The PDK used here is ASAP7 with modified .lib files: the timing, capacitance and power values were changed, while the .lef, .gds and wire RC files are unchanged. All results below are for the modified .lib, and differ from what the original PDK gives.

--- config.mk ---
export PLATFORM = asap7
export DESIGN_NAME = ram_rw_ctl
export DESIGN_NICKNAME = d
export VERILOG_FILES = /design/src/rtl/ram_rw_pkg.sv /design/src/rtl/ram_rw_ctl_rx_timeout.sv /design/src/rtl/ram_rw_ctl.sv
export SDC_FILE = /design/constraint.sdc
export NUM_CORES = 1
export LEC_CHECK = 0
export BUFFER_PORTS_ARGS = -buffer_cell BUFx2_ASAP7_75t_R
export CORE_MARGIN = 1
export CORE_UTILIZATION = 29
export CORNER = TC
export CTS_CLUSTER_DIAMETER = 40
export DETAILED_ROUTE_END_ITERATION = 16
export PLACE_DENSITY = 0.5
export SYNTH_ARGS = -nofsm -noshare
export SYNTH_HDL_FRONTEND = slang
export SYNTH_SLANG_ARGS = --single-unit
export TC_NLDM_LIB_FILES = /design/modified/asap7sc7p5t_AO_RVT_TT_nldm_211120.lib /design/modified/asap7sc7p5t_INVBUF_RVT_TT_nldm_220122.lib /design/modified/asap7sc7p5t_OA_RVT_TT_nldm_211120.lib /design/modified/asap7sc7p5t_SIMPLE_RVT_TT_nldm_211120.lib /design/modified/asap7sc7p5t_SEQ_RVT_TT_nldm_220123.lib
--- constraint.sdc ---
# times in ps, capacitances in fF
create_clock -name clk_i -period 940 [get_ports clk_i]
set_input_delay 141 -clock clk_i [delete_from_list [all_inputs] [get_ports clk_i]]
set_output_delay 141 -clock clk_i [all_outputs]
set_load 1 [all_outputs]
--- src/rtl/ram_rw_pkg.sv ---
// Shared types for the UART debug loader: opcodes, reply bytes and controller states.
package ram_rw_pkg;

   typedef enum logic [7:0] {
      CmdCpuRst = 8'h2A,
      CmdCpuRun = 8'h2B,
      CmdConfWr = 8'h2C,
      CmdConfRd = 8'h2D,
      CmdDataWr = 8'h2E,
      CmdDataRd = 8'h2F
   } cmd_t;

   localparam logic [7:0] ReplyAck = 8'h06;
   localparam logic [7:0] ReplyNak = 8'h15;

   typedef enum logic [3:0] {
      StCmd,
      StCfgWr,
      StCfgRd,
      StWrData,
      StWrMem,
      StRdReq,
      StRdWait,
      StRdSend,
      StCkRx,
      StCkTx,
      StReply
   } state_t;

endpackage

--- src/rtl/ram_rw_ctl_rx_timeout.sv ---
// Receive watchdog: reloads to Cycles on clear, counts down while enabled, flags at zero.
module rx_timeout #(
   parameter int unsigned Cycles = 1000
) (
   input  logic clk_i,
   input  logic rst_i,
   input  logic clr_i,
   input  logic en_i,
   output logic expired_o
);

   localparam int unsigned CntW = $clog2(Cycles + 1);

   logic [CntW-1:0] cnt_q, cnt_d;

   always_comb begin
      cnt_d = cnt_q;
      if (clr_i) begin
         cnt_d = CntW'(Cycles);
      end else if (en_i && cnt_q != '0) begin
         cnt_d = cnt_q - 1'b1;
      end
   end

   always_ff @(posedge clk_i) begin
      if (rst_i) begin
         cnt_q <= CntW'(Cycles);
      end else begin
         cnt_q <= cnt_d;
      end
   end

   assign expired_o = en_i & (cnt_q == '0);

endmodule

--- src/rtl/ram_rw_ctl.sv ---
// UART debug loader giving a host word-wide RAM access while the CPU is held in reset.
// Optional RAM_RW_CKSUM_EN adds an XOR checksum byte after DATA_WR / DATA_RD payloads.
module ram_rw_ctl
   import ram_rw_pkg::*;
#(
   parameter int unsigned XLEN        = 32,
   parameter int unsigned WORD_BYTES  = 4,
   parameter int unsigned TIMEOUT_CYC = 1_000_000
) (
   input  logic                    clk_i,
   input  logic                    rst_i,
   input  logic [7:0]              rx_data_i,
   input  logic                    rx_vld_i,
   output logic                    rx_rdy_o,
   output logic [7:0]              tx_data_o,
   output logic                    tx_vld_o,
   input  logic                    tx_rdy_i,
   output logic                    mem_req_o,
   output logic                    mem_we_o,
   output logic [XLEN-1:0]         mem_addr_o,
   output logic [WORD_BYTES-1:0]   mem_be_o,
   output logic [8*WORD_BYTES-1:0] mem_wdata_o,
   input  logic [8*WORD_BYTES-1:0] mem_rdata_i,
   output logic                    cpu_rst_n_o
);

   localparam int unsigned WordW    = 8 * WORD_BYTES;
   localparam int unsigned LaneW    = (WORD_BYTES > 1) ? $clog2(WORD_BYTES) : 1;
   localparam int unsigned CfgBytes = 2 * XLEN / 8;
   localparam logic [XLEN-1:0]  LaneMask = XLEN'(WORD_BYTES - 1);
   localparam logic [LaneW-1:0] TopLane  = LaneW'(WORD_BYTES - 1);

   state_t              state_q, state_d;
   logic [XLEN-1:0]     addr_q, addr_d;
   logic [XLEN-1:0]     len_q, len_d;
   logic [XLEN-1:0]     cnt_q, cnt_d;
   logic                last_q, last_d;
   logic                cpu_rst_n_q, cpu_rst_n_d;
   logic                rx_rdy_q, rx_rdy_d;
   logic [WordW-1:0]    wbuf_q, wbuf_d;
   logic [WORD_BYTES-1:0] be_q, be_d;
   logic [XLEN-1:0]     waddr_q, waddr_d;
   logic [WordW-1:0]    rdata_q, rdata_d;
   logic [2*XLEN-1:0]   cfg_sr_q, cfg_sr_d;
   logic [7:0]          reply_q, reply_d;
`ifdef RAM_RW_CKSUM_EN
   logic [7:0]          cksum_q, cksum_d;
`endif

   logic            rx_fire, tx_fire;
   logic [XLEN-1:0] cur, cur_word;
   logic [LaneW-1:0] lane;
   logic            tmo_en, tmo_clr, tmo_expired;

   assign rx_fire  = rx_vld_i & rx_rdy_o;
   assign tx_fire  = tx_vld_o & tx_rdy_i;
   assign cur      = addr_q + cnt_q;
   assign cur_word = cur & ~LaneMask;
   assign lane     = LaneW'(cur & LaneMask);

   assign tmo_en  = state_q inside {StCfgWr, StWrData, StCkRx};
   assign tmo_clr = ~tmo_en | rx_fire;

   rx_timeout #(
      .Cycles(TIMEOUT_CYC)
   ) u_rx_timeout (
      .clk_i    (clk_i),
      .rst_i    (rst_i),
      .clr_i    (tmo_clr),
      .en_i     (tmo_en),
      .expired_o(tmo_expired)
   );

   always_comb begin
      state_d     = state_q;
      addr_d      = addr_q;
      len_d       = len_q;
      cnt_d       = cnt_q;
      last_d      = last_q;
      cpu_rst_n_d = cpu_rst_n_q;
      wbuf_d      = wbuf_q;
      be_d        = be_q;
      waddr_d     = waddr_q;
      rdata_d     = rdata_q;
      cfg_sr_d    = cfg_sr_q;
      reply_d     = reply_q;
`ifdef RAM_RW_CKSUM_EN
      cksum_d     = cksum_q;
`endif

      unique case (state_q)
         StCmd: begin
            if (rx_fire) begin
               cnt_d       = '0;
               cpu_rst_n_d = 1'b0;
`ifdef RAM_RW_CKSUM_EN
               cksum_d     = '0;
`endif
               case (rx_data_i)
                  CmdCpuRst: begin
                     reply_d = ReplyAck;
                     state_d = StReply;
                  end
                  CmdCpuRun: begin
                     cpu_rst_n_d = 1'b1;
                     reply_d     = ReplyAck;
                     state_d     = StReply;
                  end
                  CmdConfWr: state_d = StCfgWr;
                  CmdConfRd: begin
                     cfg_sr_d = {len_q, addr_q};
                     state_d  = StCfgRd;
                  end
                  CmdDataWr: begin
                     wbuf_d  = '0;
                     be_d    = '0;
                     state_d = StWrData;
                  end
                  CmdDataRd: state_d = StRdReq;
                  default: begin
                     cpu_rst_n_d = cpu_rst_n_q;
                     reply_d     = ReplyNak;
                     state_d     = StReply;
                  end
               endcase
            end
         end

         StCfgWr: begin
            if (rx_fire) begin
               // Shadow image commits only once complete, so a timeout leaves addr/len intact.
               cfg_sr_d = {rx_data_i, cfg_sr_q[2*XLEN-1:8]};
               cnt_d    = cnt_q + 1'b1;
               if (cnt_q == XLEN'(CfgBytes - 1)) begin
                  addr_d  = cfg_sr_d[XLEN-1:0];
                  len_d   = cfg_sr_d[2*XLEN-1:XLEN];
                  reply_d = ReplyAck;
                  state_d = StReply;
               end
            end else if (tmo_expired) begin
               reply_d = ReplyNak;
               state_d = StReply;
            end
         end

         StCfgRd: begin
            if (tx_fire) begin
               cfg_sr_d = cfg_sr_q >> 8;
               cnt_d    = cnt_q + 1'b1;
               if (cnt_q == XLEN'(CfgBytes - 1)) begin
                  reply_d = ReplyAck;
                  state_d = StReply;
               end
            end
         end

         StWrData: begin
            if (rx_fire) begin
               wbuf_d[8*lane +: 8] = rx_data_i;
               be_d[lane]          = 1'b1;
               waddr_d             = cur_word;
               last_d              = (cnt_q == len_q);
               cnt_d               = cnt_q + 1'b1;
`ifdef RAM_RW_CKSUM_EN
               cksum_d             = cksum_q ^ rx_data_i;
`endif
               if (lane == TopLane || cnt_q == len_q) begin
                  state_d = StWrMem;
               end
            end else if (tmo_expired) begin
               be_d    = '0;
               reply_d = ReplyNak;
               state_d = StReply;
            end
         end

         StWrMem: begin
            wbuf_d = '0;
            be_d   = '0;
            if (last_q) begin
`ifdef RAM_RW_CKSUM_EN
               state_d = StCkRx;
`else
               reply_d = ReplyAck;
               state_d = StReply;
`endif
            end else begin
               state_d = StWrData;
            end
         end

         StRdReq:  state_d = StRdWait;

         StRdWait: begin
            rdata_d = mem_rdata_i;
            state_d = StRdSend;
         end

         StRdSend: begin
            if (tx_fire) begin
`ifdef RAM_RW_CKSUM_EN
               cksum_d = cksum_q ^ tx_data_o;
`endif
               cnt_d = cnt_q + 1'b1;
               if (cnt_q == len_q) begin
`ifdef RAM_RW_CKSUM_EN
                  state_d = StCkTx;
`else
                  reply_d = ReplyAck;
                  state_d = StReply;
`endif
               end else if (lane == TopLane) begin
                  state_d = StRdReq;
               end
            end
         end

`ifdef RAM_RW_CKSUM_EN
         StCkRx: begin
            if (rx_fire) begin
               reply_d = (rx_data_i == cksum_q) ? ReplyAck : ReplyNak;
               state_d = StReply;
            end else if (tmo_expired) begin
               reply_d = ReplyNak;
               state_d = StReply;
            end
         end

         StCkTx: begin
            if (tx_fire) begin
               reply_d = ReplyAck;
               state_d = StReply;
            end
         end
`endif

         StReply: begin
            if (tx_fire) begin
               state_d = StCmd;
            end
         end

         default: state_d = StCmd;
      endcase
   end

   assign rx_rdy_d = state_d inside {StCmd, StCfgWr, StWrData, StCkRx};

   always_ff @(posedge clk_i) begin
      if (rst_i) begin
         state_q     <= StCmd;
         addr_q      <= '0;
         len_q       <= '0;
         cnt_q       <= '0;
         last_q      <= 1'b0;
         cpu_rst_n_q <= 1'b0;
         rx_rdy_q    <= 1'b0;
         wbuf_q      <= '0;
         be_q        <= '0;
         waddr_q     <= '0;
         rdata_q     <= '0;
         cfg_sr_q    <= '0;
         reply_q     <= '0;
`ifdef RAM_RW_CKSUM_EN
         cksum_q     <= '0;
`endif
      end else begin
         state_q     <= state_d;
         addr_q      <= addr_d;
         len_q       <= len_d;
         cnt_q       <= cnt_d;
         last_q      <= last_d;
         cpu_rst_n_q <= cpu_rst_n_d;
         rx_rdy_q    <= rx_rdy_d;
         wbuf_q      <= wbuf_d;
         be_q        <= be_d;
         waddr_q     <= waddr_d;
         rdata_q     <= rdata_d;
         cfg_sr_q    <= cfg_sr_d;
         reply_q     <= reply_d;
`ifdef RAM_RW_CKSUM_EN
         cksum_q     <= cksum_d;
`endif
      end
   end

   // Strobes are gated by reset so an abort never issues a RAM write or a reply.
   assign rx_rdy_o    = rx_rdy_q;
   assign cpu_rst_n_o = cpu_rst_n_q;
   assign tx_vld_o    = ~rst_i & (state_q inside {StCfgRd, StRdSend, StCkTx, StReply});
   assign mem_req_o   = ~rst_i & (state_q inside {StWrMem, StRdReq});
   assign mem_we_o    = ~rst_i & (state_q == StWrMem);
   assign mem_addr_o  = (state_q == StWrMem) ? waddr_q :
                        (state_q == StRdReq) ? cur_word : '0;
   assign mem_be_o    = (state_q == StWrMem) ? be_q :
                        (state_q == StRdReq) ? '1 : '0;
   assign mem_wdata_o = (state_q == StWrMem) ? wbuf_q : '0;

   always_comb begin
      tx_data_o = '0;
      unique case (state_q)
         StCfgRd:  tx_data_o = cfg_sr_q[7:0];
         StRdSend: tx_data_o = rdata_q[8*lane +: 8];
`ifdef RAM_RW_CKSUM_EN
         StCkTx:   tx_data_o = cksum_q;
`endif
         StReply:  tx_data_o = reply_q;
         default:  tx_data_o = '0;
      endcase
   end

endmodule
--- asap7_excerpts/config.mk ---
# From asap7/config.mk (excerpt)
# The design's config.mk overrides what is set with ?=.
export DONT_USE_CELLS          = *x1p*_ASAP7* *xp*_ASAP7*
export DONT_USE_CELLS          += SDF* ICG*
export PLACE_DENSITY ?= 0.60
export MIN_ROUTING_LAYER       ?= M2
export MIN_CLK_ROUTING_LAYER   ?= M4
export MAX_ROUTING_LAYER       ?= M7
--- asap7_excerpts/tech.lef ---
# From asap7/lef/asap7_tech_1x_201209.lef (excerpt)
LAYER M2
  TYPE ROUTING ;
  DIRECTION HORIZONTAL ;
  WIDTH 0.018 ;
  PITCH 0.045 0.036 ;
END M2
LAYER M3
  TYPE ROUTING ;
  DIRECTION VERTICAL ;
  PITCH 0.036 ;
  WIDTH 0.018 ;
END M3
LAYER M4
  TYPE ROUTING ;
  DIRECTION HORIZONTAL ;
  PITCH 0.048 ;
  WIDTH 0.024 ;
END M4
LAYER M5
  TYPE ROUTING ;
  DIRECTION VERTICAL ;
  PITCH 0.048 ;
  WIDTH 0.024 ;
END M5
LAYER M6
  TYPE ROUTING ;
  DIRECTION HORIZONTAL ;
  PITCH 0.064 ;
  WIDTH 0.032 ;
END M6
LAYER M7
  TYPE ROUTING ;
  DIRECTION VERTICAL ;
  PITCH 0.064 ;
  WIDTH 0.032 ;
  TYPE ROUTING ;
  DIRECTION VERTICAL ;
END M7
# From asap7/lef/asap7sc7p5t_28_R_1x_220121a.lef (excerpt)
SITE asap7sc7p5t
  CLASS CORE ;
  SIZE 0.054 BY 0.270 ;
END asap7sc7p5t
--- asap7_excerpts/setRC.tcl ---
# From asap7/setRC.tcl (excerpt)
# kohm/um and fF/um, for estimates until the routed wires are extracted.
set_layer_rc -layer M2 -resistance 4.62311E-02 -capacitance 1.84542E-01
set_layer_rc -layer M3 -resistance 3.63251E-02 -capacitance 1.53955E-01
set_layer_rc -layer M4 -resistance 2.03083E-02 -capacitance 1.89434E-01
set_layer_rc -layer M5 -resistance 1.93005E-02 -capacitance 1.71593E-01
set_layer_rc -layer M6 -resistance 1.18619E-02 -capacitance 1.76146E-01
set_layer_rc -layer M7 -resistance 1.25311E-02 -capacitance 1.47030E-01
set_wire_rc -signal -resistance 3.23151E-02 -capacitance 1.73323E-01
set_wire_rc -clock -resistance 5.13971E-02 -capacitance 1.44549E-01
--- asap7_excerpts/modified/cells.lib ---
/* modified .lib (not the original values) */
/* Excerpt of the modified library that the flow read. Cells: for some kinds of gate, the type with
   the most total area after synthesis of run 1. It also covers part of the worst setup path after
   layout of run 1. Some of that path's arcs have their delay table, with only the index points near
   the path's slews and loads. Of an arc's conditions, only those that set its delay on the path are
   kept. The other tables are samples, cut to their first index points. All files have the units and
   conditions of the first. Everything else is left out. */
/* /design/modified/asap7sc7p5t_AO_RVT_TT_nldm_211120.lib (modified) */
library (asap7sc7p5t_AO_RVT_TT_nldm_211120) {
  delay_model : table_lookup;
  capacitive_load_unit (1,ff);
  leakage_power_unit : "1pW";
  time_unit : "1ps";
  voltage_unit : "1V";
  nom_voltage : 0.7;
  lu_table_template (delay_template_7x7_x1) {
    variable_1 : input_net_transition;
    variable_2 : total_output_net_capacitance;
  }
  cell (AOI211x1_ASAP7_75t_R) {
    area : 0.17496;
    leakage_power () {
      value : 86.2741;
    }
    pin (Y) {
      direction : output;
      function : "(!A1 * !B * !C) + (!A2 * !B * !C)";
      timing () {
        related_pin : "A1";
        timing_sense : negative_unate;
        timing_type : combinational;
        cell_fall (delay_template_7x7_x1) {
          index_1 ("10, 20, 40");
          index_2 ("2.88, 5.76, 11.52");
          values ( \
            "36.0284, 57.0836, 99.106", \
            "39.0829, 60.2372, 102.112", \
            "45.2936, 66.4593, 108.391" \
          );
        }
      }
    }
    pin (A1) {
      direction : input;
      capacitance : 1.0924;
    }
    pin (A2) {
      direction : input;
      capacitance : 1.20373;
    }
    pin (B) {
      direction : input;
      capacitance : 1.17129;
    }
    pin (C) {
      direction : input;
      capacitance : 1.28237;
    }
  }
}
/* /design/modified/asap7sc7p5t_INVBUF_RVT_TT_nldm_220122.lib (modified) */
library (asap7sc7p5t_INVBUF_RVT_TT_nldm_211120) {
  lu_table_template (delay_template_7x7_x1) {
    variable_1 : input_net_transition;
    variable_2 : total_output_net_capacitance;
  }
  cell (BUFx2_ASAP7_75t_R) {
    area : 0.0729;
    leakage_power () {
      value : 117.326;
    }
    pin (Y) {
      direction : output;
      function : "A";
      timing () {
        related_pin : "A";
        timing_sense : positive_unate;
        timing_type : combinational;
        cell_fall (delay_template_7x7_x1) {
          index_1 ("5, 10, 20");
          index_2 ("1.44, 2.88, 5.76");
          values ( \
            "21.9781, 25.6061, 31.8688", \
            "23.9836, 27.6374, 33.9008", \
            "28.3628, 31.9147, 38.0984" \
          );
        }
      }
    }
    pin (A) {
      direction : input;
      capacitance : 0.534279;
    }
  }
  cell (INVx1_ASAP7_75t_R) {
    area : 0.04374;
    leakage_power () {
      value : 73.6687;
    }
    pin (Y) {
      direction : output;
      function : "!A";
      timing () {
        related_pin : "A";
        timing_sense : negative_unate;
        timing_type : combinational;
        cell_rise (delay_template_7x7_x1) {
          index_1 ("5, 10");
          index_2 ("0.72, 1.44");
          values ( \
            "7.94322, 11.3174", \
            "10.0043, 13.3583" \
          );
        }
      }
    }
    pin (A) {
      direction : input;
      capacitance : 0.681921;
    }
  }
}
/* /design/modified/asap7sc7p5t_OA_RVT_TT_nldm_211120.lib (modified) */
library (asap7sc7p5t_OA_RVT_TT_nldm_211120) {
  lu_table_template (delay_template_7x7_x1) {
    variable_1 : input_net_transition;
    variable_2 : total_output_net_capacitance;
  }
  power_lut_template (power_template_7x7_x1) {
    variable_1 : input_transition_time;
    variable_2 : total_output_net_capacitance;
  }
  cell (OA211x2_ASAP7_75t_R) {
    area : 0.11664;
    leakage_power () {
      value : 237.669;
    }
    pin (Y) {
      direction : output;
      function : "(A1 * B * C) + (A2 * B * C)";
      internal_power () {
        related_pin : "C";
        when : "(!A1 * A2 * B)";
        rise_power (power_template_7x7_x1) {
          index_1 ("5, 10, 20");
          index_2 ("1.44, 2.88, 5.76");
          values ( \
            "0.25908, 0.26759, 0.278463", \
            "0.256367, 0.265069, 0.276688", \
            "0.254434, 0.262469, 0.27339" \
          );
        }
      }
    }
    pin (A1) {
      direction : input;
      capacitance : 0.722376;
    }
    pin (A2) {
      direction : input;
      capacitance : 0.765024;
    }
    pin (B) {
      direction : input;
      capacitance : 0.582842;
    }
    pin (C) {
      direction : input;
      capacitance : 0.598592;
    }
  }
  cell (OA31x2_ASAP7_75t_R) {
    area : 0.2187;
    pin (Y) {
      direction : output;
      function : "(A1 * B1) + (A2 * B1) + (A3 * B1)";
      timing () {
        related_pin : "A3";
        timing_sense : positive_unate;
        timing_type : combinational;
        cell_rise (delay_template_7x7_x1) {
          index_1 ("20, 40");
          index_2 ("1.44, 2.88");
          values ( \
            "31.1599, 35.2752", \
            "37.2731, 41.4271" \
          );
        }
      }
    }
    pin (A1) {
      direction : input;
      capacitance : 1.305;
    }
    pin (A2) {
      direction : input;
      capacitance : 1.31175;
    }
    pin (A3) {
      direction : input;
      capacitance : 1.57419;
    }
    pin (B1) {
      direction : input;
      capacitance : 0.742664;
    }
  }
}
/* /design/modified/asap7sc7p5t_SIMPLE_RVT_TT_nldm_211120.lib (modified) */
library (asap7sc7p5t_SIMPLE_RVT_TT_nldm_211120) {
  lu_table_template (delay_template_7x7_x1) {
    variable_1 : input_net_transition;
    variable_2 : total_output_net_capacitance;
  }
  power_lut_template (power_template_7x7_x1) {
    variable_1 : input_transition_time;
    variable_2 : total_output_net_capacitance;
  }
  cell (AND2x2_ASAP7_75t_R) {
    area : 0.08748;
    leakage_power () {
      value : 182.739;
    }
    pin (Y) {
      direction : output;
      function : "(A * B)";
      timing () {
        related_pin : "A";
        timing_sense : positive_unate;
        timing_type : combinational;
        cell_rise (delay_template_7x7_x1) {
          index_1 ("5, 10");
          index_2 ("1.44, 2.88");
          values ( \
            "17.267, 20.451", \
            "18.3433, 21.5178" \
          );
        }
      }
    }
    pin (A) {
      direction : input;
      capacitance : 0.710489;
    }
    pin (B) {
      direction : input;
      capacitance : 0.773693;
    }
  }
  cell (FAx1_ASAP7_75t_R) {
    area : 0.20412;
    pin (CON) {
      direction : output;
      function : "(!A * !B) + (!A * !CI) + (!B * !CI)";
      timing () {
        related_pin : "CI";
        timing_sense : negative_unate;
        timing_type : combinational;
        when : "(!A * B)";
        cell_rise (delay_template_7x7_x1) {
          index_1 ("40, 80");
          index_2 ("1.44, 2.88");
          values ( \
            "34.8722, 46.0641", \
            "45.7269, 59.0193" \
          );
        }
      }
    }
    pin (SN) {
      direction : output;
      function : "(A * B * !CI) + (A * !B * CI) + (!A * B * CI) + (!A * !B * !CI)";
    }
    pin (A) {
      direction : input;
      capacitance : 1.90004;
    }
    pin (B) {
      direction : input;
      capacitance : 2.07658;
    }
    pin (CI) {
      direction : input;
      capacitance : 1.55424;
    }
  }
  cell (MAJx2_ASAP7_75t_R) {
    area : 0.13122;
    leakage_power () {
      value : 157.313;
    }
    pin (Y) {
      direction : output;
      function : "(A * B) + (A * C) + (B * C)";
    }
    pin (A) {
      direction : input;
      capacitance : 0.621523;
    }
    pin (B) {
      direction : input;
      capacitance : 1.17282;
    }
    pin (C) {
      direction : input;
      capacitance : 0.99737;
    }
  }
  cell (NAND2x1_ASAP7_75t_R) {
    area : 0.08748;
    leakage_power () {
      value : 125.905;
    }
    pin (Y) {
      direction : output;
      function : "(!A) + (!B)";
      timing () {
        related_pin : "A";
        timing_sense : negative_unate;
        timing_type : combinational;
        cell_rise (delay_template_7x7_x1) {
          index_1 ("5, 10");
          index_2 ("0.72, 1.44, 2.88");
          values ( \
            "12.4525, 16.0096, 22.9474", \
            "14.511, 18.1848, 25.0994" \
          );
        }
      }
      internal_power () {
        related_pin : "B";
        rise_power (power_template_7x7_x1) {
          index_1 ("5, 10, 20");
          index_2 ("0.72, 1.44");
          values ( \
            "0.232674, 0.24193", \
            "0.22352, 0.230772", \
            "0.214465, 0.219983" \
          );
        }
      }
    }
    pin (A) {
      direction : input;
      capacitance : 1.16842;
    }
    pin (B) {
      direction : input;
      capacitance : 1.16859;
    }
  }
  cell (NOR2x1_ASAP7_75t_R) {
    area : 0.08748;
    leakage_power () {
      value : 100.937;
    }
    pin (Y) {
      direction : output;
      function : "(!A * !B)";
      timing () {
        related_pin : "A";
        timing_sense : negative_unate;
        timing_type : combinational;
        cell_fall (delay_template_7x7_x1) {
          index_1 ("80, 160");
          index_2 ("1.44, 2.88");
          values ( \
            "32.0553, 41.2003", \
            "43.4349, 55.8782" \
          );
        }
      }
    }
    pin (A) {
      direction : input;
      capacitance : 1.36185;
    }
    pin (B) {
      direction : input;
      capacitance : 1.38336;
    }
  }
  cell (OR2x2_ASAP7_75t_R) {
    area : 0.08748;
    leakage_power () {
      value : 204.253;
    }
    pin (Y) {
      direction : output;
      function : "(A) + (B)";
      timing () {
        related_pin : "A";
        timing_sense : positive_unate;
        timing_type : combinational;
        cell_rise (delay_template_7x7_x1) {
          index_1 ("5, 10, 20");
          index_2 ("1.44, 2.88, 5.76");
          values ( \
            "22.8019, 26.9597, 34.3974", \
            "24.9761, 29.1535, 36.5946", \
            "29.126, 33.2495, 40.6876" \
          );
        }
      }
    }
    pin (A) {
      direction : input;
      capacitance : 0.567523;
    }
    pin (B) {
      direction : input;
      capacitance : 0.583256;
    }
  }
  cell (TIELOx1_ASAP7_75t_R) {
    area : 0.04374;
    leakage_power () {
      value : 2.08604;
    }
    pin (L) {
      direction : output;
      function : "0";
    }
  }
  cell (XNOR2x2_ASAP7_75t_R) {
    area : 0.16038;
    pin (Y) {
      direction : output;
      function : "(A * B) + (!A * !B)";
      timing () {
        related_pin : "B";
        timing_sense : negative_unate;
        timing_type : combinational;
        when : "!A";
        cell_fall (delay_template_7x7_x1) {
          index_1 ("10, 20, 40");
          index_2 ("1.44, 2.88");
          values ( \
            "38.4621, 42.3723", \
            "41.2973, 45.2336", \
            "45.5347, 49.4659" \
          );
        }
      }
    }
    pin (A) {
      direction : input;
      capacitance : 1.42008;
    }
    pin (B) {
      direction : input;
      capacitance : 1.37291;
    }
  }
  cell (XOR2x2_ASAP7_75t_R) {
    area : 0.16038;
    leakage_power () {
      value : 208.187;
    }
    pin (Y) {
      direction : output;
      function : "(A * !B) + (!A * B)";
    }
    pin (A) {
      direction : input;
      capacitance : 1.34442;
    }
    pin (B) {
      direction : input;
      capacitance : 1.41917;
    }
  }
}
/* /design/modified/asap7sc7p5t_SEQ_RVT_TT_nldm_220123.lib (modified) */
library (asap7sc7p5t_SEQ_RVT_TT_nldm_220123) {
  lu_table_template (delay_template_7x7) {
    variable_1 : input_net_transition;
    variable_2 : total_output_net_capacitance;
  }
  power_lut_template (passive_power_template_7x1) {
    variable_1 : input_transition_time;
  }
  cell (DFFHQNx1_ASAP7_75t_R) {
    area : 0.2916;
    leakage_power () {
      value : 298.658;
    }
    pin (QN) {
      direction : output;
      function : "IQN";
      timing () {
        related_pin : "CLK";
        timing_sense : non_unate;
        timing_type : rising_edge;
        cell_rise (delay_template_7x7) {
          index_1 ("20, 40");
          index_2 ("5.76, 11.52");
          values ( \
            "99.8317, 130.084", \
            "106.749, 137.019" \
          );
        }
      }
    }
    pin (CLK) {
      direction : input;
      capacitance : 0.602915;
      internal_power () {
        when : "(!D * !QN)";
        fall_power (passive_power_template_7x1) {
          index_1 ("5, 10");
          values ( \
            "0.522192, 0.519069" \
          );
        }
      }
    }
    pin (D) {
      direction : input;
      capacitance : 0.709704;
    }
    ff (IQN,IQNN) {
      clocked_on : "CLK";
      next_state : "!D";
    }
  }
}
# results with the modified .lib
**After elaboration in Yosys (flattened, before gate mapping)**

Index checks and enable logic that the tools add are counted.

- Bitwise logic cells: 10
- Shifts and indexed selects: 3
- Equal/unequal tests: 36
- Multiplexer cells: 53
- Magnitude comparators: 2
- $add $sub $neg: 4
- Reductions and logical operators: 30

Operator list:

| operator | number |
|---|---|
| two-way mux 32 bit | 9 |
| two-way mux 64 bit | 4 |
| one-hot mux 32 bit (3 select lines) | 2 |
| one-hot mux 64 bit (3 select lines) | 1 |
| two-way mux 4 bit | 18 |
| two-way mux 8 bit | 9 |
| equality test 8 x 6 -> 1 bit (second input constant) | 6 |
| one-hot mux 8 bit (6 select lines) | 1 |
| one-hot mux 4 bit (9 select lines) | 1 |
| negation 5 -> 34 bit | 1 |
| variable shift 8 x 34 -> 32 bit (first input constant) | 1 |
| indexed part select 8 x 34 -> 32 bit | 1 |
| adder 32 x 1 -> 32 bit (second input constant) | 1 |
| adder 32 bit | 1 |
| bitwise mux 32 bit | 1 |
| equality test 32 x 3 -> 1 bit (second input constant) | 1 |
| equality test 32 bit | 1 |
| indexed part select 32 x 6 -> 8 bit | 1 |
| one-hot mux 8 bit (3 select lines) | 1 |
| logical NOT 20 bit | 1 |
| nonzero test 20 bit | 1 |
| subtractor 20 x 1 -> 20 bit (second input constant) | 1 |
| != test 2 bit (second input constant) | 9 |
| equality test 4 x 3 -> 1 bit (second input constant) | 4 |
| other kinds (33) | 61 |

- Register bits: 293
- Output and inout bits: 81
- Word-level logic and storage cells: 152
- Input port bits: 44

**Logic depth before layout (Yosys ltp)**

Gate-level depths: netlist of run 1.

- Depth in word-level cells: 8
- Depth in mapped cells: 11
- Gate-level depth less buffers: 10

**Cells and area by module**

From an unflattened synthesis of run 1, not the netlist that was laid out.

- Cells, all modules: 2,025
- Area total of the unflattened synthesis: 263.256 sq um

Modules (own cells, without submodules):

| module | sequential area each (sq um) | cells an instance | times used | area each (sq um) |
|---|---|---|---|---|
| ram_rw_ctl | 79.607 | 1,921 | 1 | 248.137 |
| rx_timeout | 5.832 | 104 | 1 | 15.119 |

**Worst setup path before layout of run 1**

Ideal clock, no wire load.

- Kind: reg-to-output
- From: reg cnt_q[0]
- To: out mem_addr_o[28]
- Path buffers: 1
- Setup slack: 324.2 ps
- Arrival: 474.8 ps
- Data required time: 799.0 ps
- Cell stages (with the launch flop): 12
- Cell sequence: DFFHQNx1 > BUFx2 > NOR2x1 > FAx1 > MAJx2 > AOI211x1 > OAI21x1 > OA211x2 > OA211x2 > OA31x2 > XNOR2x2 > OA211x2

- Cells in the longest elaborated chain, start to end: 3

RTL lines:

| what | line | text |
|---|---|---|
| start: declaration | ram_rw_ctl.sv:36 | `logic [XLEN-1:0] cnt_q, cnt_d;` |
| start signal: assignment | ram_rw_ctl.sv:271 | `cnt_q <= cnt_d;` |
| adder 32 bit | ram_rw_ctl.sv:57 | `assign cur = addr_q + cnt_q;` |
| two-way mux 32 bit | ram_rw_ctl.sv:294 | `(state_q == StRdReq) ? cur_word : '0;` |
| two-way mux 32 bit | ram_rw_ctl.sv:293 | `assign mem_addr_o = (state_q == StWrMem) ? waddr_q :` |
| end: declaration | ram_rw_ctl.sv:20 | `output logic [XLEN-1:0] mem_addr_o,` |

Every way passes these cells.

**Final worst setup path of run 1**

Ends and elaborated chain as after synthesis.

**The excerpt's cells in the synthesized netlist of run 1**

Instances and area:

| cell type | number | total area (sq um) |
|---|---|---|
| DFFHQNx1 | 293 | 85.439 |
| OA211x2 | 233 | 27.177 |
| NAND2x1 | 267 | 23.357 |
| XOR2x2 | 87 | 13.953 |
| BUFx2 | 169 | 12.320 |
| AOI211x1 | 60 | 10.498 |
| AND2x2 | 93 | 8.136 |
| XNOR2x2 | 50 | 8.019 |
| INVx1 | 142 | 6.211 |
| NOR2x1 | 53 | 4.636 |
| MAJx2 | 24 | 3.149 |
| OR2x2 | 35 | 3.062 |
| OA31x2 | 2 | 0.437 |
| FAx1 | 1 | 0.204 |
| TIELOx1 | 1 | 0.044 |
| types not in the excerpt (28) | 389 | 42.924 |
| total | 1,899 | 249.566 |

**Slew, load and delay along the final worst setup path of run 1**

Extracted parasitics: loads include the wires, and delays are computed at the effective capacitance, not at the whole load.

- Kind: reg-to-output
- Clock arrival at the launching flip-flop: 110.5 ps

Arcs:

| cell type | timing arc | transitions | input wire delay (ps) | input transition (ps) | fanout | output load (fF) | cell delay (ps) |
|---|---|---|---|---|---|---|---|
| DFFHQNx1 | CLK to QN | rise to rise | 0.0 | 21.3 | 8 | 10.06 | 122.2 |
| NOR2x1 | A to Y | rise to fall | 1.0 | 129.7 | 1 | 1.61 | 40.4 |
| FAx1 | CI to CON | fall to rise | 0.1 | 42.3 | 2 | 2.62 | 44.7 |
| MAJx2 | C to Y | rise to rise | 0.3 | 66.3 | 2 | 2.89 | 38.2 |
| AOI211x1 | A1 to Y | rise to fall | 0.4 | 20.7 | 4 | 4.96 | 54.1 |
| OAI21x1 | A1 to Y | fall to rise | 1.0 | 95.5 | 2 | 2.82 | 44.5 |
| OA211x2 | A1 to Y | rise to rise | 0.4 | 53.2 | 2 | 2.93 | 45.7 |
| OA211x2 | A2 to Y | rise to rise | 0.5 | 22.9 | 3 | 4.60 | 41.1 |
| OA31x2 | A3 to Y | rise to rise | 0.8 | 30.6 | 1 | 1.47 | 34.4 |
| XNOR2x2 | B to Y | rise to fall | 0.1 | 14.4 | 2 | 1.82 | 40.7 |
| OA211x2 | A2 to Y | fall to fall | 0.2 | 14.7 | 1 | 0.57 | 33.8 |
| BUFx2 | A to Y | fall to fall | 0.0 | 17.8 | 1 | 1.13 | 26.6 |

- Arrival: 681.8 ps
- Data required time: 799.0 ps
- Setup slack: 117.2 ps

# results with the modified .lib
==> results of run 1 <==
==> final cells by class <==
cell class                      count  share of cell area
Tie cell                            2            0.000330
Sequential cell                   293               0.323
Inverter                          143              0.0238
Tap cell                          271              0.0299
Timing Repair Buffer              141              0.0413
Clock inverter                      4             0.00319
Clock buffer                       32              0.0324
Multi-Input combinational cell   1283               0.546
==> routing by layer <==
layer,up-vias,share of wire,global-route usage,wire length [um]
M1,6561,-,-,-
M2,9622,0.45,0.190,2770
M3,777,0.46,0.138,2780
M4,98,0.067,0.0142,410
M5,0,0.021,0.0116,130
M6,0,0,0,0
M7,-,0,0,0
==> power by group <==
group          internal [mW]  leakage (nW)  switching [mW]
Combinational         0.0369           229          0.0505
Clock                  0.262          12.5           0.167
Sequential             0.348          83.6          0.0125
==> per-stage QoR <==
| stage | total power [mW] | setup WS [ps] | instances | instance area (sq um) | utilization |
|---|---|---|---|---|---|
| after global placement | 0.463 | 230 | 2133 | 255 | 0.299 |
| after CTS | 0.884 | 109 | 2169 | 265 | 0.310 |
| final | 0.878 | 117 | 2169 | 265 | 0.310 |
| after global routing | 0.899 | 91.1 | 2169 | 265 | 0.310 |
| after floorplan | 0.450 | 324 | 1900 | 250 | - |
| after detailed placement | 0.463 | 214 | 2133 | 255 | 0.299 |
==> state kept, by name, indices dropped and copies added (netlist names), 4 cells and up <==
register,flops
rdata_q,32
wbuf_q,32
state_q,4
reply_q,8
len_q,32
waddr_q,30
addr_q,32
be_q,4
cfg_sr_q,64
u_rx_timeout.cnt_q,20
cnt_q,32
==> path summary, 6_finish.rpt <==
kind | from | endpoint | slack [ps] | cells past startpoint
worst max register to register | state_q[1] | wbuf_q[23] | 188 | 8
worst max-delay path | cnt_q[0] | mem_addr_o[28] | 117 | 11
worst min register to register | reply_q[6] | reply_q[6] | 76 | 1
worst min-delay path | mem_rdata_i[2] | rdata_q[2] | 60 | 2
==> layout by cell type, fill, tap and decap left out, drive strengths merged, types with 3 or more instances in the layout <==
cell	synthesis	layout
AOI211	60	60
OAI22	39	39
DFFHQN	293	293
MAJ	24	24
XOR2	87	87
AO21	57	57
AOI21	25	25
OAI21	16	16
OA211	233	233
NAND3	4	4
AND3	39	39
INV	143	145
OR3	32	32
OR2	35	35
OA21	44	44
AND4	36	36
NOR2	53	53
AO22	3	3
NAND2	267	267
XNOR2	50	50
BUF	179	173
AND5	7	7
OA22	8	8
AND2	93	93
OR4	25	25
OR5	11	11
OA222	9	9
AO32	3	3
AO221	12	12
==> kinds of logic after synthesis <==
logic type | synth area share
xor+xnor | 0.0880
compound gates | 0.259
fa+ha+maj | 0.0134
other cells | 0.000175
buf+inv | 0.0781
flops | 0.342
simple gates | 0.219
==> impl_metrics.ini, run 1 <==
[outcome]
status = finished, final reports clean

[setup_path]
critical-path-top-delay-family = compound AO/OA/AOI/OAI gates
critPathMaxStageDelay_ps = 122
worstPathCellList = NOR2x1 -> FAx1 -> MAJx2 -> AOI211x1 -> OAI21x1 -> OA211x2 -> OA211x2 -> OA31x2 -> XNOR2x2 -> OA211x2 -> BUFx2
cp_arrival_ps = 682
critPathMaxFanout = 8
crit_path_start_kind = flip-flop
worst-endpoint-required_ps = 799
worst_path_bufs_invs = 1
timing.critical_path.to_type = output port
cp_slowest_cell = DFFHQNx1_ASAP7_75t_R
timing.setup.critical_path_class = reg2out
crit_top_cell = OA211x2_ASAP7_75t_R

[synthesis]
synth-warning-count = 1
synth-async-reset-ratio = 0
syn_area_per_cell_sq_um = 0.131
postSynthRegisterBits = 293
synthMostInstantiatedCell = DFFHQNx1_ASAP7_75t_R
synth_top_cell_area_share = 0.342
syn-cell-area_sq_um = 250
netlist_top_cells_count = 293 x DFFHQNx1_ASAP7_75t_R, 267 x NAND2x1_ASAP7_75t_R, 233 x OA211x2_ASAP7_75t_R, 169 x BUFx2_ASAP7_75t_R, 142 x INVx1_ASAP7_75t_R
fraction_of_the_yosys_area_taken_by_sequential_cells = 0.342
synth_cells = 1899
yosysUniqueCellTypes = 43
postSynth.topFlopCell = DFFHQNx1_ASAP7_75t_R
netlist_top_cells_area = DFFHQNx1_ASAP7_75t_R 34%, OA211x2_ASAP7_75t_R 11%, NAND2x1_ASAP7_75t_R 9.4%
synth_top_cell_by_area = DFFHQNx1_ASAP7_75t_R

[detailed_routing]
post-route-drc-count = 0
detail_route.wl_per_cell_um = 2.81
avgViaCountPerCell = 7.86
detail_route.wirelength_um = 6090
num_vias = 17100
drt_pass1_iterations = 5
ant_nets = 0
drtIter0Drc = 401

[clock_tree]
cts.htree.levels = 1
hold_buffers = 0
tritoncts = done
cts_setup_buffers = 0
ctsLongestPathBuffers = 3
cts.reportedPaths.clkPinSlew_ps = 22
cts_repair_resize_count = 0
tritoncts.num_buffers = 21
clock-sinks = 293
cts_root_buffer = BUFx8_ASAP7_75t_R
worstSkewPairLatency_ps = 114

[pwr]
leakagePower_nw = 325
p_per_area_nw_per_um2 = 3320
max_vdd_drop_mv = 1.65

[global_route]
grt_overflow_total = 0
globalRouteTotalUtil = 0.0727
first_global_vias = 15200
grt_first_pass_wirelength_um = 8970
grt_max_degree = 95

[sta]
finalCritPeriodShare = 0.875
final_max_slew_viol_count = 0
timing.final.setup_violations = 0
finalHoldWorstSlack_ps = 60.4
max_freq_mhz = 1220
finalHoldViolCount = 0
fin_worst_skew_ps = 12.1
rsz_0062_raised_after_global_routing = false
timing.final.crit_period_ps = 823
tightestPinTransition_ps = 290
final.setup.tns_ps = 0
rel_slew_slack = 0.0941

[die]
initial_utilization = 0.292
chipWidth_um = 31.3
core-area_sq_um = 853
die_height_um = 31.3
design.portCount = 125
row_count = 108
design.die.area_sq_um = 982

[cells_and_area]
antenna_cells_inserted = 0
multi_input_area_sq_um = 145
layout-drive-gt1-share = 0.406
syn_to_final_growth_pct = 6.07
final_nets = 1930
num-fill-cells = 3850
seqCellArea_sq_um = 85.5

[hold_path]
hp-class = in2reg

[place]
io_buffers = 122
globalplace.congestion = 0.567
dp.final_hpwl_um = 4480

[job]
drv.max_cap_violation_count = 0
No activity file was read; power rests on OpenSTA's default activity.
==> inputs of run 2 (changes only) <==
--- a/config.mk
+++ b/config.mk
@@ -6,7 +6,6 @@
 export NUM_CORES = 1
 export LEC_CHECK = 0
 export BUFFER_PORTS_ARGS = -buffer_cell BUFx2_ASAP7_75t_R
-export CORE_MARGIN = 1
 export CORE_UTILIZATION = 29
 export CORNER = TC
 export CTS_CLUSTER_DIAMETER = 40
==> constraint.sdc (replaced) <==
# times in ps, capacitances in fF
create_clock -name clk_i -period 940 [get_ports clk_i]
set_input_delay 47 -clock clk_i [delete_from_list [all_inputs] [get_ports clk_i]]
set_output_delay 47 -clock clk_i [all_outputs]
set_load 1 [all_outputs]
# results with the modified .lib
==> impl_metrics.ini, run 2 (synthesized netlist as in run 1, its figures left out) <==
[clock_tree]
tritoncts.num_buffers = 21
ctsLongestPathBuffers = 3
cts.reportedPaths.clkPinSlew_ps = 21
worstSkewPairLatency_ps = 113
cts.htree.levels = 1
tritoncts = done
clock-sinks = 293
cts_setup_buffers = 0
cts_root_buffer = BUFx8_ASAP7_75t_R

[die]
die_height_um = 31.3
row_count = 108
core-area_sq_um = 853
initial_utilization = 0.292
design.portCount = 125
chipWidth_um = 31.3
design.die.area_sq_um = 982

[cells_and_area]
layout_commonest_cell = DFFHQNx1_ASAP7_75t_R
num-fill-cells = 3809
layout-drive-gt1-share = 0.428
final_cell_count_no_fill = 2241
layout_common_cells = 292 x DFFHQNx1_ASAP7_75t_R, 267 x NAND2x1_ASAP7_75t_R, 233 x OA211x2_ASAP7_75t_R
final_nets = 2001
multi_input_area_sq_um = 145
largest_register = cfg_sr_q
final_area_sq_um = 269
largest_register_ff_count = 64
syn_to_final_growth_pct = 7.96
antenna_cells_inserted = 0
seqCellArea_sq_um = 85.5
finish.utilization = 0.316

[setup_path]
cp_startpoint = state_q[1]
r2r-start = state_q[1]
critPathMaxFanout = 22
worst_path_bufs_invs = 1
worstPathCellList = INVx1 -> AND4x1 -> OR2x2 -> AOI21x1 -> OR3x1 -> NAND2x1 -> OA22x2 -> NOR2x1
timing.setup.critical_path_class = reg2reg
critical-path-top-delay-family = simple AND/OR/NAND/NOR gates
critPathMaxStageDelay_ps = 145
worst-endpoint-required_ps = 1036
cp_arrival_ps = 843
crit_path_start_kind = flip-flop
timing.critical_path.to_type = flip-flop
cp_slowest_cell = DFFHQNx1_ASAP7_75t_R

[detailed_routing]
post-route-drc-count = 0
avgViaCountPerCell = 7.75
num_vias = 17400
drtIter0Drc = 387
ant_nets = 0
dr_wl_m4_um = 376
routed-wl-m3_um = 2810
routedLengthm2_um = 2650
drt_pass1_iterations = 4
detail_route.wl_per_cell_um = 2.67
detail_route.wirelength_um = 5990

[sta]
rsz_0062_raised_after_global_routing = false
max_freq_mhz = 1340
final_max_slew_viol_count = 0
fin_worst_skew_ps = 11.4
final.setup.tns_ps = 0
timing.final.ws_setup_ps = 193
tightestPinTransition_ps = 274
timing.final.crit_period_ps = 747
finalHoldViolCount = 0
finalHoldWorstSlack_ps = 8.50
finalCritPeriodShare = 0.795
timing.final.setup_violations = 0
rel_slew_slack = 0.145

[job]
drv.max_cap_violation_count = 0

[hold_path]
hp-class = in2reg
hp-start = rx_data_i[7]

[global_route]
grt_max_degree = 96
globalRouteTotalUtil = 0.0718
grt.busiest_layer = M2
m2_usage = 0.182
first_global_vias = 15700
grt_first_pass_wirelength_um = 8960
use_m4 = 0.0130
grt_overflow_total = 0
grt_use_m3 = 0.141

[place]
globalplace.congestion = 0.549
placed_cells_incl_taps = 2131
dp.final_hpwl_um = 4370
dpl_worst_slack_ps = 213
postPlaceCellArea_sq_um = 255
io_buffers = 122

[pwr]
max_vdd_drop_mv = 1.26
power.total_uw = 872
leakagePower_nw = 328
p_per_area_nw_per_um2 = 3240

[outcome]
status = finished, final reports clean
## run 2: final timing paths
path         cells after the start          to  slack [ps]
max reg2reg                      8  wbuf_q[23]         193
min                              3   len_q[31]           8
min reg2reg                      1  reply_q[5]          76
max                              8  wbuf_q[23]         193
## run 2: worst register-to-register path: stages (launching register included)
cell and delay (ps):
DFFHQNx1_ASAP7_75t_R 145, INVx1_ASAP7_75t_R 91, AND4x1_ASAP7_75t_R 118, OR2x2_ASAP7_75t_R 67
AOI21x1_ASAP7_75t_R 21, OR3x1_ASAP7_75t_R 102, NAND2x1_ASAP7_75t_R 127, OA22x2_ASAP7_75t_R 50
NOR2x1_ASAP7_75t_R 12
## run 2: final cells by class
cell class / count / share of cell area
multi-input cells: 1283 / 0.537
repair buffers: 212 / 0.0597
clock inverters: 7 / 0.00357
tie cells: 2 / 0.000325
flip-flops and latches: 293 / 0.317
well taps: 271 / 0.0293
inverters: 143 / 0.0234
clock buffers: 30 / 0.0298
## run 2: timing repair
item / 4_1_cts / 5_1_grt
hold endpoints to repair: 51 / 0
hold buffers: 73 / 0
gates resized for setup: 0 / 0
## run 2: power breakdown
group | leakage (nW) | total [mW] | internal [mW] | switching [mW]
clock | 12.2 | 0.417 | 0.248 | 0.170
combinational | 233 | 0.0939 | 0.0422 | 0.0515
sequential | 83.6 | 0.361 | 0.348 | 0.0126
## run 2: routing by layer
layer | part of all wire | vias to the layer above
M1 | - | 6704
M4 | 0.063 | 106
M3 | 0.47 | 715
M7 | 0 | -
M2 | 0.44 | 9834
M6 | 0 | 0
M5 | 0.024 | 0
==> inputs of run 3 (changes only) <==
--- a/config.mk
+++ b/config.mk
@@ -10,7 +10,7 @@
 export CORNER = TC
 export CTS_CLUSTER_DIAMETER = 40
 export DETAILED_ROUTE_END_ITERATION = 16
-export PLACE_DENSITY = 0.5
+export PLACE_DENSITY = 0.52
 export SYNTH_ARGS = -nofsm -noshare
 export SYNTH_HDL_FRONTEND = slang
 export SYNTH_SLANG_ARGS = --single-unit
==> constraint.sdc (replaced) <==
# times in ps, capacitances in fF
create_clock -name clk_i -period 666 [get_ports clk_i]
set_input_delay 33.3 -clock clk_i [delete_from_list [all_inputs] [get_ports clk_i]]
set_output_delay 33.3 -clock clk_i [all_outputs]
set_load 1 [all_outputs]
# results with the modified .lib
==> impl_metrics.ini, run 3 (synthesized netlist as in run 1, its figures left out) <==
[outcome]
status = finished, final reports clean

[clock_tree]
cts.htree.levels = 1
tritoncts = done
ctsLongestPathBuffers = 3
cts.reportedPaths.clkPinSlew_ps = 22
cts_root_buffer = BUFx8_ASAP7_75t_R
worstSkewPairLatency_ps = 113
tritoncts.num_buffers = 20
clock-sinks = 293

[setup_path]
timing.setup.critical_path_class = reg2out
crit_path_start_kind = flip-flop
critPathMaxFanout = 12
timing.critical_path.to_type = output port
cp_arrival_ps = 612
r2r-start = state_q[0]
worst-endpoint-required_ps = 633
cp_startpoint = cnt_q[14]

[sta]
max_freq_mhz = 1550
rel_slew_slack = 0.309
rsz_0062_raised_after_global_routing = true
tightestPinTransition_ps = 221
finalCritPeriodShare = 0.969
timing.final.setup_violations = 0
final_max_slew_viol_count = 0
finalHoldViolCount = 0
fin_worst_skew_ps = 13.0
final.setup.tns_ps = 0
timing.final.crit_period_ps = 645

[die]
core-area_sq_um = 853
design.die.area_sq_um = 982
design.portCount = 125
chipWidth_um = 31.3
initial_utilization = 0.292
die_height_um = 31.3
row_count = 108

[place]
globalplace.congestion = 0.573
io_buffers = 122
dp.final_hpwl_um = 4440

[pwr]
max_vdd_drop_mv = 1.94
p_per_area_nw_per_um2 = 4380
leakagePower_nw = 340

[cells_and_area]
num-fill-cells = 3832
antenna_cells_inserted = 0
layout_common_cells = 281 x DFFHQNx1_ASAP7_75t_R, 267 x NAND2x1_ASAP7_75t_R, 239 x BUFx2_ASAP7_75t_R
largest_register = cfg_sr_q
largest_register_ff_count = 64
final_nets = 2079
layout_commonest_cell = DFFHQNx1_ASAP7_75t_R
syn_to_final_growth_pct = 10.7
finish.utilization = 0.324
layout-drive-gt1-share = 0.456

[detailed_routing]
detail_route.wirelength_um = 6100
routedLengthm2_um = 2770
drtIter0Drc = 391
avgViaCountPerCell = 7.66
ant_nets = 0
post-route-drc-count = 0
dr_wl_m4_um = 453
detail_route.wl_per_cell_um = 2.63
drt_pass1_iterations = 4
num_vias = 17800
routed-wl-m3_um = 2730

[global_route]
grt_overflow_total = 0
grt_max_degree = 68
grt_first_pass_wirelength_um = 9100
first_global_vias = 15800
globalRouteTotalUtil = 0.0728

[job]
drv.max_cap_violation_count = 0

[hold_path]
hp-class = in2reg
hp-start = rx_data_i[7]
-- run 3: cell types whose count changed in the layout (fill, tap and decap cells not counted), moves of 2 or more --
| cell | previous run | this run |
|---|---|---|
| BUFx2_ASAP7_75t_R | 194 | 239 |
| DFFHQNx2_ASAP7_75t_R | 0 | 11 |
| BUFx10_ASAP7_75t_R | 5 | 1 |
| INVx3_ASAP7_75t_R | 2 | 4 |
| DFFHQNx1_ASAP7_75t_R | 292 | 281 |
| BUFx3_ASAP7_75t_R | 14 | 43 |
| BUFx6f_ASAP7_75t_R | 6 | 11 |
-- run 3: area by class of cell --
cell class                 count  area [sq um]  area share
clock buffer                  28          7.52      0.0272
sequential                   293          85.6       0.310
clock inverter                 8          1.21     0.00438
inverter                     143          6.33      0.0229
tie                            2        0.0875    0.000317
tap                          271          7.90      0.0286
multi-input combinational   1283           145       0.523
timing repair buffer         291          23.0      0.0832
-- run 3: power by group --
group	total [mW]	switching, mW	internal, mW
combinational	0.137	0.0752	0.0618
clock	0.564	0.235	0.329
sequential	0.507	0.0155	0.492
total	1.21	0.326	0.882
-- run 3: timing repair --
action	CTS	global route
pin swaps	0	2
setup buffers	3	5
hold buffers	118	0
gates resized for setup	5	7
endpoints found under the hold margin	74	0
endpoints found under the setup margin	5	5
-- run 3: layer usage --
metal / GRT usage / up-vias / part of all wire
M1: - / 6860 / -
M2: 0.190 / 9946 / 0.45
M3: 0.135 / 825 / 0.45
M4: 0.0179 / 125 / 0.074
M5: 0.0128 / 0 / 0.024
M6: 0 / 0 / 0
M7: 0 / - / 0
-- run 3: path summary, 6_finish.rpt --
kind	slack (ps)	endpoint	cells after the start
worst max register to register	65	cfg_sr_q[21]	7
worst min register to register	78	reply_q[6]	1
worst max-delay path	21	mem_addr_o[24]	9
worst min-delay path	7	wbuf_q[31]	4
-- run 3: stage by stage --
step,total power [mW],hold slack (ps),cells,worst slack [ps],instance area (sq um)
after floorplan,0.635,52.7,1900,125,250
after global placement,0.653,72.8,2156,81.1,258
after detailed placement,0.653,73.0,2156,79.5,258
final,1.21,6.65,2319,20.6,276
after global routing,1.24,2.32,2319,-0.584,276
after CTS,1.21,0.380,2313,0.889,275
-- run 3: worst max-delay path: stages (launching register included) --
cell	delay (ps)
DFFHQNx1_ASAP7_75t_R	137
XNOR2x2_ASAP7_75t_R	63
OR5x1_ASAP7_75t_R	54
AO21x1_ASAP7_75t_R	31
OA211x2_ASAP7_75t_R	44
OA211x2_ASAP7_75t_R	46
OA21x2_ASAP7_75t_R	32
XNOR2x2_ASAP7_75t_R	31
OA211x2_ASAP7_75t_R	34
BUFx2_ASAP7_75t_R	27
